`src/rtl/buffer_reader_if.sv`:
```
// Signal bundle between buffer_reader, the word buffer read port, the
// transfer requester and the downstream valid/ready consumer.
interface buffer_reader_if #(
    parameter int unsigned WWORD = 32,
    parameter int unsigned AW    = 12
);
    logic             start;
    logic [AW-1:0]    base;
    logic [AW-1:0]    len;
    logic             busy;
    logic             done;
    logic             err;
    logic [AW-1:0]    mem_a;
    logic             mem_cen;
    logic [WWORD-1:0] mem_q;
    logic [WWORD-1:0] out_data;
    logic             out_valid;
    logic             out_ready;

    modport master (
        input  start, base, len, mem_q, out_ready,
        output busy, done, err, mem_a, mem_cen, out_data, out_valid
    );

    modport slave (
        output start, base, len, mem_q, out_ready,
        input  busy, done, err, mem_a, mem_cen, out_data, out_valid
    );
endinterface

```
`src/rtl/buffer_reader.sv`:
```
// Streams a circular window of words out of the on-chip buffer, hiding the
// buffer's one-cycle read latency behind a 2-entry return FIFO.
module buffer_reader #(
    parameter int unsigned WWORD = 32,
    parameter int unsigned DEPTH = 24,
    parameter int unsigned AW    = 12
) (
    input  logic             clk,
    input  logic             rstn,
    buffer_reader_if.master  bus
);

    localparam logic [AW-1:0] DEPTH_A = AW'(DEPTH);
    localparam logic [AW-1:0] LAST_A  = AW'(DEPTH - 1);

    typedef enum logic [1:0] {
        IDLE  = 2'd0,
        RUN   = 2'd1,
        DRAIN = 2'd2
    } state_t;

    state_t           state;
    state_t           state_nxt;

    logic [AW-1:0]    addr;
    logic [AW-1:0]    issue_left;
    logic [AW-1:0]    beat_left;
    logic             inflight;
    logic [1:0]       fifo_count;
    logic [WWORD-1:0] fifo_q0;
    logic [WWORD-1:0] fifo_q1;

    logic             busy_q;
    logic             done_q;
    logic             err_q;
    logic             busy_nxt;
    logic             done_nxt;
    logic             err_nxt;

    logic             issue;
    logic             accept;
    logic             pop;
    logic             push;
    logic [2:0]       occ;

    assign pop  = (fifo_count != 2'd0) && bus.out_ready;
    assign push = inflight;
    // Occupancy seen by the issue rule: buffered plus in flight, after this cycle's pop.
    assign occ  = 3'(fifo_count) + 3'(inflight) - 3'(pop);

    // State register.
    always_ff @(posedge clk or negedge rstn) begin
        if (!rstn) begin
            state <= IDLE;
        end else begin
            state <= state_nxt;
        end
    end

    // Next state, read issue and status pulses.
    always_comb begin
        state_nxt = state;
        busy_nxt  = busy_q;
        done_nxt  = 1'b0;
        err_nxt   = 1'b0;
        issue     = 1'b0;
        accept    = 1'b0;
        case (state)
            IDLE: begin
                if (bus.start) begin
                    if ((bus.base >= DEPTH_A) || (bus.len > DEPTH_A)) begin
                        err_nxt = 1'b1;
                    end else if (bus.len == '0) begin
                        done_nxt = 1'b1;
                    end else begin
                        accept    = 1'b1;
                        busy_nxt  = 1'b1;
                        state_nxt = RUN;
                    end
                end
            end
            RUN: begin
                if (occ < 3'd2) begin
                    issue = 1'b1;
                    if (issue_left == AW'(1)) begin
                        state_nxt = DRAIN;
                    end
                end
            end
            DRAIN: begin
                if (pop && (beat_left == AW'(1))) begin
                    state_nxt = IDLE;
                    busy_nxt  = 1'b0;
                    done_nxt  = 1'b1;
                end
            end
            default: begin
                state_nxt = IDLE;
            end
        endcase
    end

    // Status flags.
    always_ff @(posedge clk or negedge rstn) begin
        if (!rstn) begin
            busy_q <= 1'b0;
            done_q <= 1'b0;
            err_q  <= 1'b0;
        end else begin
            busy_q <= busy_nxt;
            done_q <= done_nxt;
            err_q  <= err_nxt;
        end
    end

    // Address walk and transfer counters; addr stays on the last issued address.
    always_ff @(posedge clk or negedge rstn) begin
        if (!rstn) begin
            addr       <= '0;
            issue_left <= '0;
            beat_left  <= '0;
            inflight   <= 1'b0;
        end else begin
            inflight <= issue;
            if (accept) begin
                addr       <= bus.base;
                issue_left <= bus.len;
                beat_left  <= bus.len;
            end else begin
                if (issue) begin
                    issue_left <= issue_left - AW'(1);
                    if (issue_left != AW'(1)) begin
                        addr <= (addr == LAST_A) ? '0 : addr + AW'(1);
                    end
                end
                if (pop) begin
                    beat_left <= beat_left - AW'(1);
                end
            end
        end
    end

    // Return FIFO: fifo_q0 is always the head, so out_data comes straight from a flop.
    always_ff @(posedge clk or negedge rstn) begin
        if (!rstn) begin
            fifo_count <= 2'd0;
            fifo_q0    <= '0;
            fifo_q1    <= '0;
        end else begin
            case ({push, pop})
                2'b10: begin
                    if (fifo_count == 2'd0) begin
                        fifo_q0 <= bus.mem_q;
                    end else begin
                        fifo_q1 <= bus.mem_q;
                    end
                    fifo_count <= fifo_count + 2'd1;
                end
                2'b01: begin
                    fifo_q0    <= fifo_q1;
                    fifo_count <= fifo_count - 2'd1;
                end
                2'b11: begin
                    if (fifo_count == 2'd1) begin
                        fifo_q0 <= bus.mem_q;
                    end else begin
                        fifo_q0 <= fifo_q1;
                        fifo_q1 <= bus.mem_q;
                    end
                end
                default: begin
                end
            endcase
        end
    end

    assign bus.mem_cen   = ~issue;
    assign bus.mem_a     = addr;
    assign bus.out_valid = (fifo_count != 2'd0);
    assign bus.out_data  = fifo_q0;
    assign bus.busy      = busy_q;
    assign bus.done      = done_q;
    assign bus.err       = err_q;

    a_fifo_bound : assert property (@(posedge clk) disable iff (!rstn) fifo_count <= 2'd2);
    a_addr_range : assert property (@(posedge clk) disable iff (!rstn) !issue || (addr < DEPTH_A));

endmodule
```
`src/flat_wrapper.sv`:
```
// flat-port wrapper written by rule: the top's interface ports become plain ports
module buffer_reader_flat 
#(
    parameter int unsigned WWORD = 32,
    parameter int unsigned DEPTH = 24,
    parameter int unsigned AW    = 12
)
  (clk, rstn, bus_start, bus_base, bus_len, bus_mem_q, bus_out_ready, bus_busy, bus_done, bus_err, bus_mem_a, bus_mem_cen, bus_out_data, bus_out_valid);
  buffer_reader_if #(.WWORD(WWORD), .AW(AW)) bus_i ();
  input  logic clk;
  input  logic rstn;
  input wire logic [$bits(bus_i.start)-1:0] bus_start;
  input wire logic [$bits(bus_i.base)-1:0] bus_base;
  input wire logic [$bits(bus_i.len)-1:0] bus_len;
  input wire logic [$bits(bus_i.mem_q)-1:0] bus_mem_q;
  input wire logic [$bits(bus_i.out_ready)-1:0] bus_out_ready;
  output wire logic [$bits(bus_i.busy)-1:0] bus_busy;
  output wire logic [$bits(bus_i.done)-1:0] bus_done;
  output wire logic [$bits(bus_i.err)-1:0] bus_err;
  output wire logic [$bits(bus_i.mem_a)-1:0] bus_mem_a;
  output wire logic [$bits(bus_i.mem_cen)-1:0] bus_mem_cen;
  output wire logic [$bits(bus_i.out_data)-1:0] bus_out_data;
  output wire logic [$bits(bus_i.out_valid)-1:0] bus_out_valid;
  assign bus_i.start = bus_start;
  assign bus_i.base = bus_base;
  assign bus_i.len = bus_len;
  assign bus_i.mem_q = bus_mem_q;
  assign bus_i.out_ready = bus_out_ready;
  assign bus_busy = bus_i.busy;
  assign bus_done = bus_i.done;
  assign bus_err = bus_i.err;
  assign bus_mem_a = bus_i.mem_a;
  assign bus_mem_cen = bus_i.mem_cen;
  assign bus_out_data = bus_i.out_data;
  assign bus_out_valid = bus_i.out_valid;
  buffer_reader #(.WWORD(WWORD), .DEPTH(DEPTH), .AW(AW)) u_core (.clk(clk), .rstn(rstn), .bus(bus_i));
endmodule
```
`config.mk`:
```
export PLATFORM = asap7
export DESIGN_NAME = buffer_reader_flat
export DESIGN_NICKNAME = d
export VERILOG_FILES = /design/src/rtl/buffer_reader_if.sv /design/src/rtl/buffer_reader.sv /design/src/flat_wrapper.sv
export SDC_FILE = /design/constraint.sdc
export NUM_CORES = 1
export LEC_CHECK = 0
export ABC_AREA = 1
export BUFFER_PORTS_ARGS = -buffer_cell BUFx2_ASAP7_75t_R
export CORE_ASPECT_RATIO = 1.5
export CORE_UTILIZATION = 50
export CORNER = TC
export CTS_BUF_LIST = BUFx16f_ASAP7_75t_R
export DETAILED_ROUTE_END_ITERATION = 16
export PLACE_DENSITY = 0.72
export SYNTH_ARGS = -nofsm -noshare
export SYNTH_HDL_FRONTEND = slang
export SYNTH_SLANG_ARGS = --single-unit
export TNS_END_PERCENT = 1
```
`constraint.sdc`:
```
# times in ps, capacitances in fF
create_clock -name clk -period 410 [get_ports clk]
set_clock_uncertainty 5 [all_clocks]
set_input_delay 123 -clock clk [delete_from_list [all_inputs] [get_ports clk]]
set_output_delay 123 -clock clk [all_outputs]
set_load 0.5 [all_outputs]
```
* Word-level counts from Yosys, hierarchy flattened
Cells that the tools add are included.
** Cells by class
- $add $sub $neg :: 7
- Order comparisons :: 3
- Eq/ne operators :: 19
- Multiplexer cells :: 41
- Bitwise gates (word level) :: 1
- Reduce and logical (&&, ||, !) cells :: 19
** Operators with widths (number)
- $mux W32 :: 4
- $mux W12 :: 8
- $pmux W32 S3 :: 1
- $pmux W32 S2 :: 1
- $eq A12 B1 Y1 const B :: 2
- $sub A12 B1 Y12 const B :: 2
- $mux W1 :: 17
- $reduce_bool A2 Y1 :: 7
- $add A12 B1 Y12 const B :: 1
- $eq A12 B5 Y1 const B :: 1
- $ge A12 B5 Y1 const B :: 1
- $gt A12 B5 Y1 const B :: 1
- $logic_not A12 Y1 :: 1
- $mux W2 :: 6
- $ne A12 B1 Y1 const B :: 1
- $ne A2 B2 Y1 const B :: 5
- $ne A2 B1 Y1 const B :: 4
- $eq A2 B1 Y1 const B :: 3
- $eq A2 B2 Y1 const B :: 3
- $pmux W2 S3 :: 1
- $reduce_and A6 Y1 :: 1
- $reduce_and A5 Y1 :: 1
- $logic_not A2 Y1 :: 2
- $pmux W1 S2 :: 2
- 12 further kinds :: 14
** Storage, ports and cells
- Register bits :: 108
- Input bits :: 60
- Output and inout bits :: 49
- Logic and storage cells :: 101

* Longest topological paths before layout
Gate-level depths: netlist of the first run.
- Depth after elaboration :: 8
- Gate-level depth with buffers :: 9
- Gate-level depth less buffers :: 8

* Least setup slack after synthesis of the first run
OpenSTA, ideal clock, no wires.
- Path type :: in2reg
- Start :: in bus_len[10]
- End :: reg u_core.addr[5] (netlist: u_core.bus.mem_a[5])
- Library setup time :: 20.6 ps
- Arrival time :: 316.6 ps
- Data required time :: 384.4 ps
- Setup slack :: 67.8 ps
- Stages on the path :: 8
- Cells stage by stage :: NOR2x1 > NAND2x1 > NOR2x2 > NAND2x1 > NOR2x2 > NAND3x2 > BUFx4f > AND3x1
** On the way
- Word-level cells in the longest chain between the ends :: 7
** Ends and longest elaborated chain
- start: declaration :: RTL line flat_wrapper.sv:14 : input wire logic [$bits(bus_i.len)-1:0] bus_len;
- $gt A12 B5 Y1 / $logic_not A12 Y1 (equally long branches) :: RTL line buffer_reader.sv:71, buffer_reader.sv:73
- $logic_or A1 B1 Y1 / $mux W1 (equally long branches) :: RTL line buffer_reader.sv:71, buffer_reader.sv:73
- $mux W1 (*) :: RTL line buffer_reader.sv:71 : if ((bus.base >= DEPTH_A) || (bus.len > DEPTH_A)) begin
- $mux W1 (*) :: RTL line buffer_reader.sv:70 : if (bus.start) begin
- $mux W1 (*) :: RTL line buffer_reader.sv:68 : case (state)
- $reduce_bool A2 Y1 (no line)
- $reduce_and A2 Y1 (no line)
- end signal: assignment :: RTL line buffer_reader.sv:126 : addr <= bus.base;
- end signal: assignment :: RTL line buffer_reader.sv:133 : addr <= (addr == LAST_A) ? '0 : addr + AW'(1);
- end: declaration :: RTL line buffer_reader.sv:25 : logic [AW-1:0] addr;
Every way passes the cells marked *; elsewhere a longest branch is shown, timed or not.
A chain may end at the register's enable or synchronous reset.

* Worst setup path in the final report of the first run
- Start :: reg u_core.fifo_count[1]
- End :: out bus_mem_cen
** On the way
- Word-level cells in the longest chain between the ends :: 7
** Ends and longest elaborated chain
- start: declaration :: RTL line buffer_reader.sv:29 : logic [1:0] fifo_count;
- start signal: assignment :: RTL line buffer_reader.sv:157 : fifo_count <= fifo_count + 2'd1;
- start signal: assignment :: RTL line buffer_reader.sv:161 : fifo_count <= fifo_count - 2'd1;
- parallel branches: the longest is 2 deep, another holds $add A2 B1 Y3
- $sub A3 B1 Y3 (*) :: RTL line buffer_reader.sv:49 : assign occ = 3'(fifo_count) + 3'(inflight) - 3'(pop);
- $lt A3 B2 Y1 (*) :: RTL line buffer_reader.sv:83 : if (occ < 3'd2) begin
- $mux W1 (*) :: RTL line buffer_reader.sv:83
- $mux W1 (*) :: RTL line buffer_reader.sv:68
- $not A1 Y1 (*) :: RTL line buffer_reader.sv:177 : assign bus.mem_cen = ~issue;
- end: declaration :: RTL line flat_wrapper.sv:21 : output wire logic [$bits(bus_i.mem_cen)-1:0] bus_mem_cen;
Every way passes the cells marked *.

==> flow_metrics.py, run 1 <==
metrics = {
    "outcome": {
        "run_status": "completed",
    },
    "critical_path": {
        "timing.critical_path.to_type": "output port",
        "worst_setup_path_start_kind": "register",
        "slowest_stage": "DFFASRHQNx1",
        "crit_fanout": 7,
        "critical_path.max_stage_delay_ps": 81,
        "critical_path.n_buffers_inverters": 1,
        "timing.critical_path.cells": "NAND2x2 -> AOI21x1 -> NAND2x2 -> BUFx2",
        "critical_path_arrival_ps": 264,
        "path_common_cell": "NAND2x2",
        "critical_path_required_ps": 282,
        "worst_path_dominant_cell_family": "flip-flops",
        "criticalPathCategory": "register to output port",
    },
    "floorplan": {
        "fp.dieW_um": 13.2,
        "core-area_um2": 183,
        "top_level_ports": 109,
        "die_h_um": 18.8,
        "die_area_um2": 248,
        "effective_utilization_at_floorplan_pct": 51.3,
        "placement_rows": 61,
    },
    "cts": {
        "clk_transition_reported_paths_ps": 14,
        "numClockSinks": 108,
        "number_of_buffers_inserted_during_clock_tree_synthesis": 9,
        "tritoncts": "built",
        "clock_tree.htree_level_count": 3,
        "worstSkewPairLatency_ps": 50,
        "cts.repair_timing.setup_buffer_count": 0,
        "cts_root_buffer": "BUFx16f",
        "cts_repair_resize_count": 0,
        "ctsLongestPathBuffers": 2,
        "postCtsHoldBufs": 0,
    },
    "sta": {
        "final_min_period_over_clock_period_pct": 95.5,
        "final-hold-violation-count": 0,
        "worstMarginPinSlew_ps": 151,
        "relSlewSlack_pct": 52.8,
        "final_worst_path_period_need_ps": 392,
        "final-max-slew-violation-count": 0,
        "final-setup-viol-count": 0,
        "grt_setup_unrepaired": "no",
        "whs_ps": 52.4,
        "timing.setup.tns_ps": 0,
        "fmax_mhz": 2550,
    },
    "routing": {
        "drt-pass1-iter-count": 3,
        "routed-via-count": 6484,
        "dr_wl_m3_um": 965,
        "drt-total-wl_mm": 1.78,
        "first_iter_violations": 116,
        "detail_route.wirelength.m2_um": 633,
        "drc": 0,
        "m4_routed_length_um": 143,
        "viasPerCell": 6.19,
        "average_wire_length_per_cell_after_detail_routing_um": 1.70,
        "postRouteAntennaNets": 0,
        "highest-signal-layer": "M5",
    },
    "cells_and_area": {
        "final_core_util_pct": 61.7,
        "n_fill_cell": 1061,
        "finalNetCount": 982,
        "drive_above_1_share_pct": 23.4,
        "mostFrequentLayoutCell": "INVx1",
        "total_inserted_antenna_cells": 0,
        "sequential_cell_area_um2": 40.9,
        "mostFrequentLayoutCells": "INVx1 (152), DFFASRHQNx1 (108), TIEHIx1 (108)",
        "area_delta_synth_final_pct": 20.1,
        "area_of_the_multi_input_gates_um2": 44.3,
        "post_layout_nonfiller_instances": 1048,
    },
    "global_routing": {
        "grt_first_pass_wirelength_mm": 2.96,
        "grt_overflow": 0,
        "vias_in_the_first_global_route": 6306,
        "grt_start_max_net_pins": 48,
        "overall_global_routing_resource_usage_pct": 9.06,
    },
    "logic_synthesis": {
        "yosys.area.top_type": "DFFASRHQNx1",
        "yosys-top-cells-area": "DFFASRHQNx1 (44%), NAND2x1 (8.7%), INVx1 (7.1%)",
        "synth_cell_type_count": 28,
        "synth.yosys.warnings": 1,
        "synth_area_um2": 94.0,
        "share_of_yosys_cell_area_claimed_by_the_top_area_cell_type_pct": 43.5,
        "synthesis.area_per_instance_um2": 0.132,
        "postSynthCellCount": 710,
        "synth.ff_latch_count": 108,
        "ys_seq_area_share_pct": 43.5,
    },
    "place": {
        "place.detailed.hpwl_mm": 1.31,
        "post-place-cells": 1033,
        "routabilityCongestion": 0.507,
        "number_of_buffer_cells_added_on_primary_ports": 108,
    },
    "job": {
        "max_cap_viol_count": 0,
    },
    "power": {
        "post-layout-total-power_uw": 1690,
        "power_leakage_uw": 0.0763,
        "power_density_nw_per_um2": 15000,
        "peakVddDrop_uv": 7580,
    },
    "min_path": {
        "worst_hold_path_type": "register to register",
    },
}
[per-stage QoR]
stage	instance area (um^2)	setup WS, ps
floorplan	98.7	67.8
global placement	109	34.7
detailed placement	109	32.5
CTS	113	15.9
global route	113	8.89
finish	113	18.4
[state kept, by name, indices dropped and copies added, names as in the netlist, 2 cells and up]
register	cells
u_core.issue_left	12
u_core.beat_left	12
u_core.state	2
u_core.fifo_count	2
u_core.bus.out_data	32
u_core.fifo_q1	32
u_core.bus.mem_a	12
[layout make-up]
class	instances	share of cell area [%]
clock inverter	6	0.620
tie	108	4.18
timing repair buffer	120	8.12
inverter	152	5.89
tap	122	3.15
sequential	108	36.2
clock buffer	9	2.56
multi-input combinational	423	39.2
[layer usage]
layer	vias up	track usage [%]
M4	46	2.42
M6	0	0
M1	2543	-
M5	0	1.83
M3	330	20.7
M7	-	0
M2	3565	19.1
[power breakdown]
group,switching (uW),leakage (uW),internal (uW)
clock,135,0.00553,162
combinational,447,0.0519,355
sequential,95.2,0.0188,497
total,677,0.0763,1010
[cells by family after synthesis]
| kind of cell | share of synthesized area [%] |
|---|---|
| AO/OA/AOI/OAI | 18.9 |
| flip-flops | 43.5 |
| buffers and inverters | 9.30 |
| other | 0.0465 |
| XOR/XNOR | 1.71 |
| AND/OR/NAND/NOR | 26.5 |
[cells in the mapped netlist]
library cell	instances
INVx1	152
DFFASRHQNx1	108
NAND2x1	93
NOR2x1	53
AND3x1	40
AO21x1	39
OA21x2	38
AOI22x1	33
AOI21x1	26
AND2x2	22
BUFx2	22
NAND3x1	21
OAI21x1	20
XOR2x2	10
OR3x1	6
NAND2x2	5
NOR3x1	5
NOR2x2	3
AND4x1	2
BUFx6f	2
OAI22x1	2
OR2x2	2
BUFx3	1
BUFx4f	1
NAND3x2	1
OR4x1	1
OR5x1	1
TIEHIx1	1
[worst paths after layout]
check / from / to / slack (ps) / cells past startpoint
hold reg to reg: u_core.bus.out_data[30] / u_core.bus.out_data[30] / 52 / 1
max in group asynchronous: rstn / u_core.bus.err / 219 / 2
min in group asynchronous: rstn / u_core.bus.out_data[15] / 80 / 1
setup reg to reg: u_core.fifo_count[0] / u_core.bus.out_data[3] / 59 / 7
setup / recovery: u_core.fifo_count[1] / bus_mem_cen / 18 / 4
hold / removal: u_core.bus.out_data[30] / u_core.bus.out_data[30] / 52 / 1
No activity file was read; power rests on OpenSTA's default activity.
==> inputs of run 2 (changes only) <==
--- a/config.mk
+++ b/config.mk
@@ -8,11 +8,12 @@
 export ABC_AREA = 1
 export BUFFER_PORTS_ARGS = -buffer_cell BUFx2_ASAP7_75t_R
 export CORE_ASPECT_RATIO = 1.5
-export CORE_UTILIZATION = 50
+export CORE_UTILIZATION = 40
 export CORNER = TC
 export CTS_BUF_LIST = BUFx16f_ASAP7_75t_R
 export DETAILED_ROUTE_END_ITERATION = 16
-export PLACE_DENSITY = 0.72
+export PLACE_DENSITY = 0.6
+export RECOVER_POWER = 50
 export SYNTH_ARGS = -nofsm -noshare
 export SYNTH_HDL_FRONTEND = slang
 export SYNTH_SLANG_ARGS = --single-unit
==> flow_metrics.py, run 2 (synthesis results as in run 1) <==
metrics = {
    "routing": {
        "m4_routed_length_um": 145,
        "viasPerCell": 6.13,
        "routed-via-count": 6536,
        "drt-pass1-iter-count": 4,
        "detail_route.wirelength.m2_um": 679,
        "first_iter_violations": 63,
        "drt-total-wl_mm": 1.93,
        "dr_wl_m3_mm": 1.04,
        "drc": 0,
        "postRouteAntennaNets": 0,
        "average_wire_length_per_cell_after_detail_routing_um": 1.81,
    },
    "global_routing": {
        "overall_global_routing_resource_usage_pct": 7.98,
        "grt_overflow": 0,
        "grt_first_pass_wirelength_mm": 3.07,
        "grt_start_max_net_pins": 57,
        "vias_in_the_first_global_route": 6281,
    },
    "floorplan": {
        "placement_rows": 69,
        "die_area_um2": 302,
        "effective_utilization_at_floorplan_pct": 40.5,
        "fp.dieW_um": 14.5,
        "core-area_um2": 232,
        "top_level_ports": 109,
        "die_h_um": 20.8,
    },
    "cts": {
        "worstSkewPairLatency_ps": 51,
        "ctsLongestPathBuffers": 2,
        "postCtsHoldBufs": 0,
        "tritoncts": "built",
        "clk_transition_reported_paths_ps": 13,
        "numClockSinks": 108,
        "number_of_buffers_inserted_during_clock_tree_synthesis": 9,
        "clock_tree.htree_level_count": 3,
        "cts.repair_timing.setup_buffer_count": 0,
        "cts_root_buffer": "BUFx16f",
        "cts_repair_resize_count": 0,
    },
    "place": {
        "detailed_place.area_um2": 110,
        "number_of_buffer_cells_added_on_primary_ports": 108,
        "routabilityCongestion": 0.547,
        "place.detailed.hpwl_mm": 1.43,
    },
    "power": {
        "power.combinational.fraction_pct": 48.7,
        "peakVddDrop_uv": 3550,
        "clock_power_share_pct": 16.0,
        "net-switching-power_uw": 665,
        "power_leakage_uw": 0.0757,
        "post-layout-total-power_uw": 1680,
        "power_density_nw_per_um2": 14900,
        "share_of_power_burned_in_registers_pct": 35.3,
        "power.internal_uw": 1010,
        "power.share.switching_pct": 39.6,
    },
    "critical_path": {
        "rr_startpoint": "u_core.fifo_count[1]",
        "worst_setup_path_start_kind": "register",
        "criticalPathCategory": "register to output port",
        "crit_fanout": 35,
        "rr_worst_depth": 8,
        "critical_path_arrival_ps": 257,
        "critical_path.startpoint": "u_core.fifo_count[1]",
        "timing.critical_path.to_type": "output port",
        "critical_path_required_ps": 282,
    },
    "min_path": {
        "worst_hold_path_type": "register to register",
        "hold-path-cell-count": 1,
        "startpoint_of_the_worst_hold_path": "u_core.bus.out_data[30]",
    },
    "cells_and_area": {
        "mostFrequentLayoutCell": "INVx1",
        "area_delta_synth_final_pct": 20.3,
        "fin_area_um2": 113,
        "finalNetCount": 985,
        "drive_above_1_share_pct": 23.2,
        "n_fill_cell": 1289,
        "mostFrequentLayoutCells": "INVx1 (154), BUFx2 (111), DFFASRHQNx1 (108), TIEHIx1 (108), NAND2x1 (94)",
        "final_core_util_pct": 48.7,
        "total_inserted_antenna_cells": 0,
    },
    "sta": {
        "relSlewSlack_pct": 20.4,
        "worstMarginPinSlew_ps": 255,
        "grt_setup_unrepaired": "no",
        "final-hold-violation-count": 0,
        "fmax_mhz": 2600,
        "final_worst_path_period_need_ps": 385,
        "final-max-slew-violation-count": 0,
        "final_min_period_over_clock_period_pct": 93.8,
        "timing.setup.tns_ps": 0,
        "final-setup-viol-count": 0,
    },
    "job": {
        "max_cap_viol_count": 0,
    },
    "outcome": {
        "run_status": "completed",
    },
}
## run 2: through the flow
stage,hold slack [ps],instances,setup slack (ps)
finish,53.0,1066,25.3
detailed placement,53.1,1052,33.0
CTS,53.3,1066,21.8
global placement,53.3,1052,38.7
global route,54.6,1066,16.4
floorplan,51.4,817,67.8
## run 2: cell type report
class / instances / area (um^2) / share of cell area (%)
clock buffers: 9 / 2.89 / 2.55
clock inverters: 5 / 0.292 / 0.258
inverters: 152 / 6.65 / 5.88
multi-input cells: 423 / 44.2 / 39.1
flip-flops and latches: 108 / 40.9 / 36.2
well taps: 138 / 4.02 / 3.56
tie cells: 108 / 4.72 / 4.18
repair buffers: 123 / 9.37 / 8.29
## run 2: metal layers
metal	global-route usage (%)	share of wire, %
M2	16.1	35
M7	0	0
M3	17.9	54
M4	2.27	7.5
M5	2.30	3.3
M6	0	0
## run 2: power by group through the flow
stage / Sequential [uW] / Clock, uW / Combinational (uW)
6_report: 593 / 269 / 818
5_1_grt: 602 / 284 / 862
2_1_floorplan: 585 / 0 / 674
3_3_place_gp: 599 / 0 / 820
3_5_place_dp: 599 / 0 / 823
4_1_cts: 594 / 274 / 826
## run 2: path summary, 6_finish.rpt
path | endpoint | slack, ps
max | bus_out_valid | 25
min | u_core.bus.out_data[30] | 53
max reg2reg | u_core.bus.out_data[11] | 53
min reg2reg | u_core.bus.out_data[30] | 53
max in group asynchronous | u_core.bus.out_data[18] | 139
min in group asynchronous | u_core.bus.mem_a[11] | 90
## run 2: worst max-delay path, stage by stage, from the launching register on
cell and delay, ps:
DFFASRHQNx1 81, NAND2x2 29, BUFx3 55, BUFx2 35
==> inputs of run 3 (changes only) <==
--- a/config.mk
+++ b/config.mk
@@ -12,8 +12,10 @@
 export CORNER = TC
 export CTS_BUF_LIST = BUFx16f_ASAP7_75t_R
 export DETAILED_ROUTE_END_ITERATION = 16
+export HOLD_SLACK_MARGIN = 12.0
 export PLACE_DENSITY = 0.6
 export RECOVER_POWER = 50
+export REMOVE_ABC_BUFFERS = 1
 export SYNTH_ARGS = -nofsm -noshare
 export SYNTH_HDL_FRONTEND = slang
 export SYNTH_SLANG_ARGS = --single-unit
==> flow_metrics.py, run 3 (synthesis results as in run 1) <==
metrics = {
    "outcome": {
        "run_status": "finished with violations",
        "violations": "slew limit",
    },
    "sta": {
        "relSlewSlack_pct": -42.2,
        "fmax_mhz": 2670,
        "whs_ps": 53.1,
        "final-setup-viol-count": 0,
        "final-hold-violation-count": 0,
        "final-max-slew-violation-count": 94,
        "final_min_period_over_clock_period_pct": 91.3,
        "final_worst_path_period_need_ps": 374,
        "grt_setup_unrepaired": "no",
        "timing.setup.tns_ps": 0,
        "worstMarginPinSlew_ps": 455,
    },
    "floorplan": {
        "die_h_um": 20.8,
        "fp.dieW_um": 14.5,
        "core-area_um2": 232,
        "effective_utilization_at_floorplan_pct": 40.5,
        "top_level_ports": 109,
        "die_area_um2": 302,
        "placement_rows": 69,
    },
    "global_routing": {
        "grt_start_max_net_pins": 94,
        "overall_global_routing_resource_usage_pct": 7.77,
        "grt_overflow": 0,
        "vias_in_the_first_global_route": 6377,
        "grt_first_pass_wirelength_mm": 3.03,
    },
    "cts": {
        "tritoncts": "built",
        "worstSkewPairLatency_ps": 50,
        "clock_tree.htree_level_count": 3,
        "numClockSinks": 108,
        "cts_root_buffer": "BUFx16f",
        "postCtsHoldBufs": 0,
        "cts.repair_timing.setup_buffer_count": 0,
        "clk_transition_reported_paths_ps": 13,
        "ctsLongestPathBuffers": 2,
        "cts_repair_resize_count": 0,
        "number_of_buffers_inserted_during_clock_tree_synthesis": 9,
    },
    "critical_path": {
        "critical_path_required_ps": 282,
        "critical_path_arrival_ps": 246,
        "crit_fanout": 6,
        "slowest_stage": "DFFASRHQNx1",
        "worst_path_dominant_cell_family": "flip-flops",
        "worst_setup_path_start_kind": "register",
        "path_common_cell": "NAND2x2",
        "criticalPathCategory": "register to output port",
        "critical_path.max_stage_delay_ps": 82,
        "critical_path.n_buffers_inverters": 1,
        "timing.critical_path.cells": "NAND2x2 -> AOI21x1 -> NAND2x2 -> BUFx2",
        "timing.critical_path.to_type": "output port",
    },
    "cells_and_area": {
        "mostFrequentLayoutCell": "INVx1",
        "drive_above_1_share_pct": 23.3,
        "final_core_util_pct": 48.7,
        "mostFrequentLayoutCells": "INVx1 (154), BUFx2 (110), DFFASRHQNx1 (108), TIEHIx1 (108), NAND2x1 (94)",
        "finalNetCount": 985,
        "area_delta_synth_final_pct": 20.4,
        "total_inserted_antenna_cells": 0,
    },
    "place": {
        "routabilityCongestion": 0.544,
        "place.detailed.hpwl_mm": 1.36,
        "number_of_buffer_cells_added_on_primary_ports": 108,
    },
    "routing": {
        "viasPerCell": 6.13,
        "drt-total-wl_mm": 1.87,
        "drc": 0,
        "routed-via-count": 6548,
        "first_iter_violations": 65,
        "postRouteAntennaNets": 0,
        "average_wire_length_per_cell_after_detail_routing_um": 1.75,
        "drt-pass1-iter-count": 3,
    },
    "power": {
        "power_density_nw_per_um2": 14900,
        "power_leakage_uw": 0.0761,
        "peakVddDrop_uv": 3990,
    },
    "job": {
        "max_cap_viol_count": 0,
    },
    "min_path": {
        "worst_hold_path_type": "register to register",
    },
}
## run 3: changes by cell type in the layout (fill, tap and decap cells not counted)
cell / delta
BUFx3: +2
INVx3: +2
BUFx6f: -2
BUFx2: -1
BUFx10: +1
## run 3: final timing paths
| kind | slack, ps | cells past startpoint | startpoint | endpoint |
|---|---|---|---|---|
| min in group asynchronous | 73 | 1 | rstn | u_core.fifo_q1[27] |
| max | 36 | 4 | u_core.fifo_count[1] | bus_mem_cen |
| min | 53 | 1 | u_core.bus.out_data[1] | u_core.bus.out_data[1] |
| min reg2reg | 53 | 1 | u_core.bus.out_data[1] | u_core.bus.out_data[1] |
| max in group asynchronous | 83 | 2 | rstn | u_core.bus.mem_a[10] |
| max reg2reg | 65 | 7 | u_core.fifo_count[1] | u_core.bus.out_data[3] |
## run 3: worst register-to-register path, stage by stage, from the launching register on
cell         delay (ps)
DFFASRHQNx1          80
NAND2x2              21
NAND2x1              39
INVx1                35
AO21x2               36
BUFx10               32
OA21x2               58
AOI22x1              15
## run 3: power breakdown
part / internal (uW) / switching (uW) / total, uW
combinational: 361 / 451 / 812
clock: 156 / 122 / 278
sequential: 499 / 93.6 / 592
## run 3: routing by layer
metal  vias to the layer above  global-route usage [%]  routed length, um
M1                        2550                       -                  -
M2                        3670                    15.9                688
M3                         267                    17.3                999
M4                          61                    1.75                123
M5                           0                    2.62                 61
M6                           0                       0                  0
M7                           -                       0                  0
## run 3: cell type report
type	count	area, um^2
Clock buffer	9	2.89
Clock inverter	7	0.437
Fill cell	1306	119
Timing Repair Buffer	123	9.39
Multi-Input combinational cell	423	44.2
Tap cell	138	4.02
Sequential cell	108	40.9
Tie cell	108	4.72
Inverter	152	6.65
## run 3: per-stage QoR
| stage | setup slack (ps) | std cells | instance area (um^2) | power (uW) |
|---|---|---|---|---|
| global placement | 36.9 | 1052 | 110 | 1410 |
| finish | 35.5 | 1068 | 113 | 1680 |
| CTS | 29.0 | 1068 | 114 | 1700 |
| floorplan | -194 | 791 | 96.6 | 1240 |
| global route | 24.8 | 1068 | 113 | 1750 |
| detailed placement | 34.0 | 1052 | 110 | 1420 |
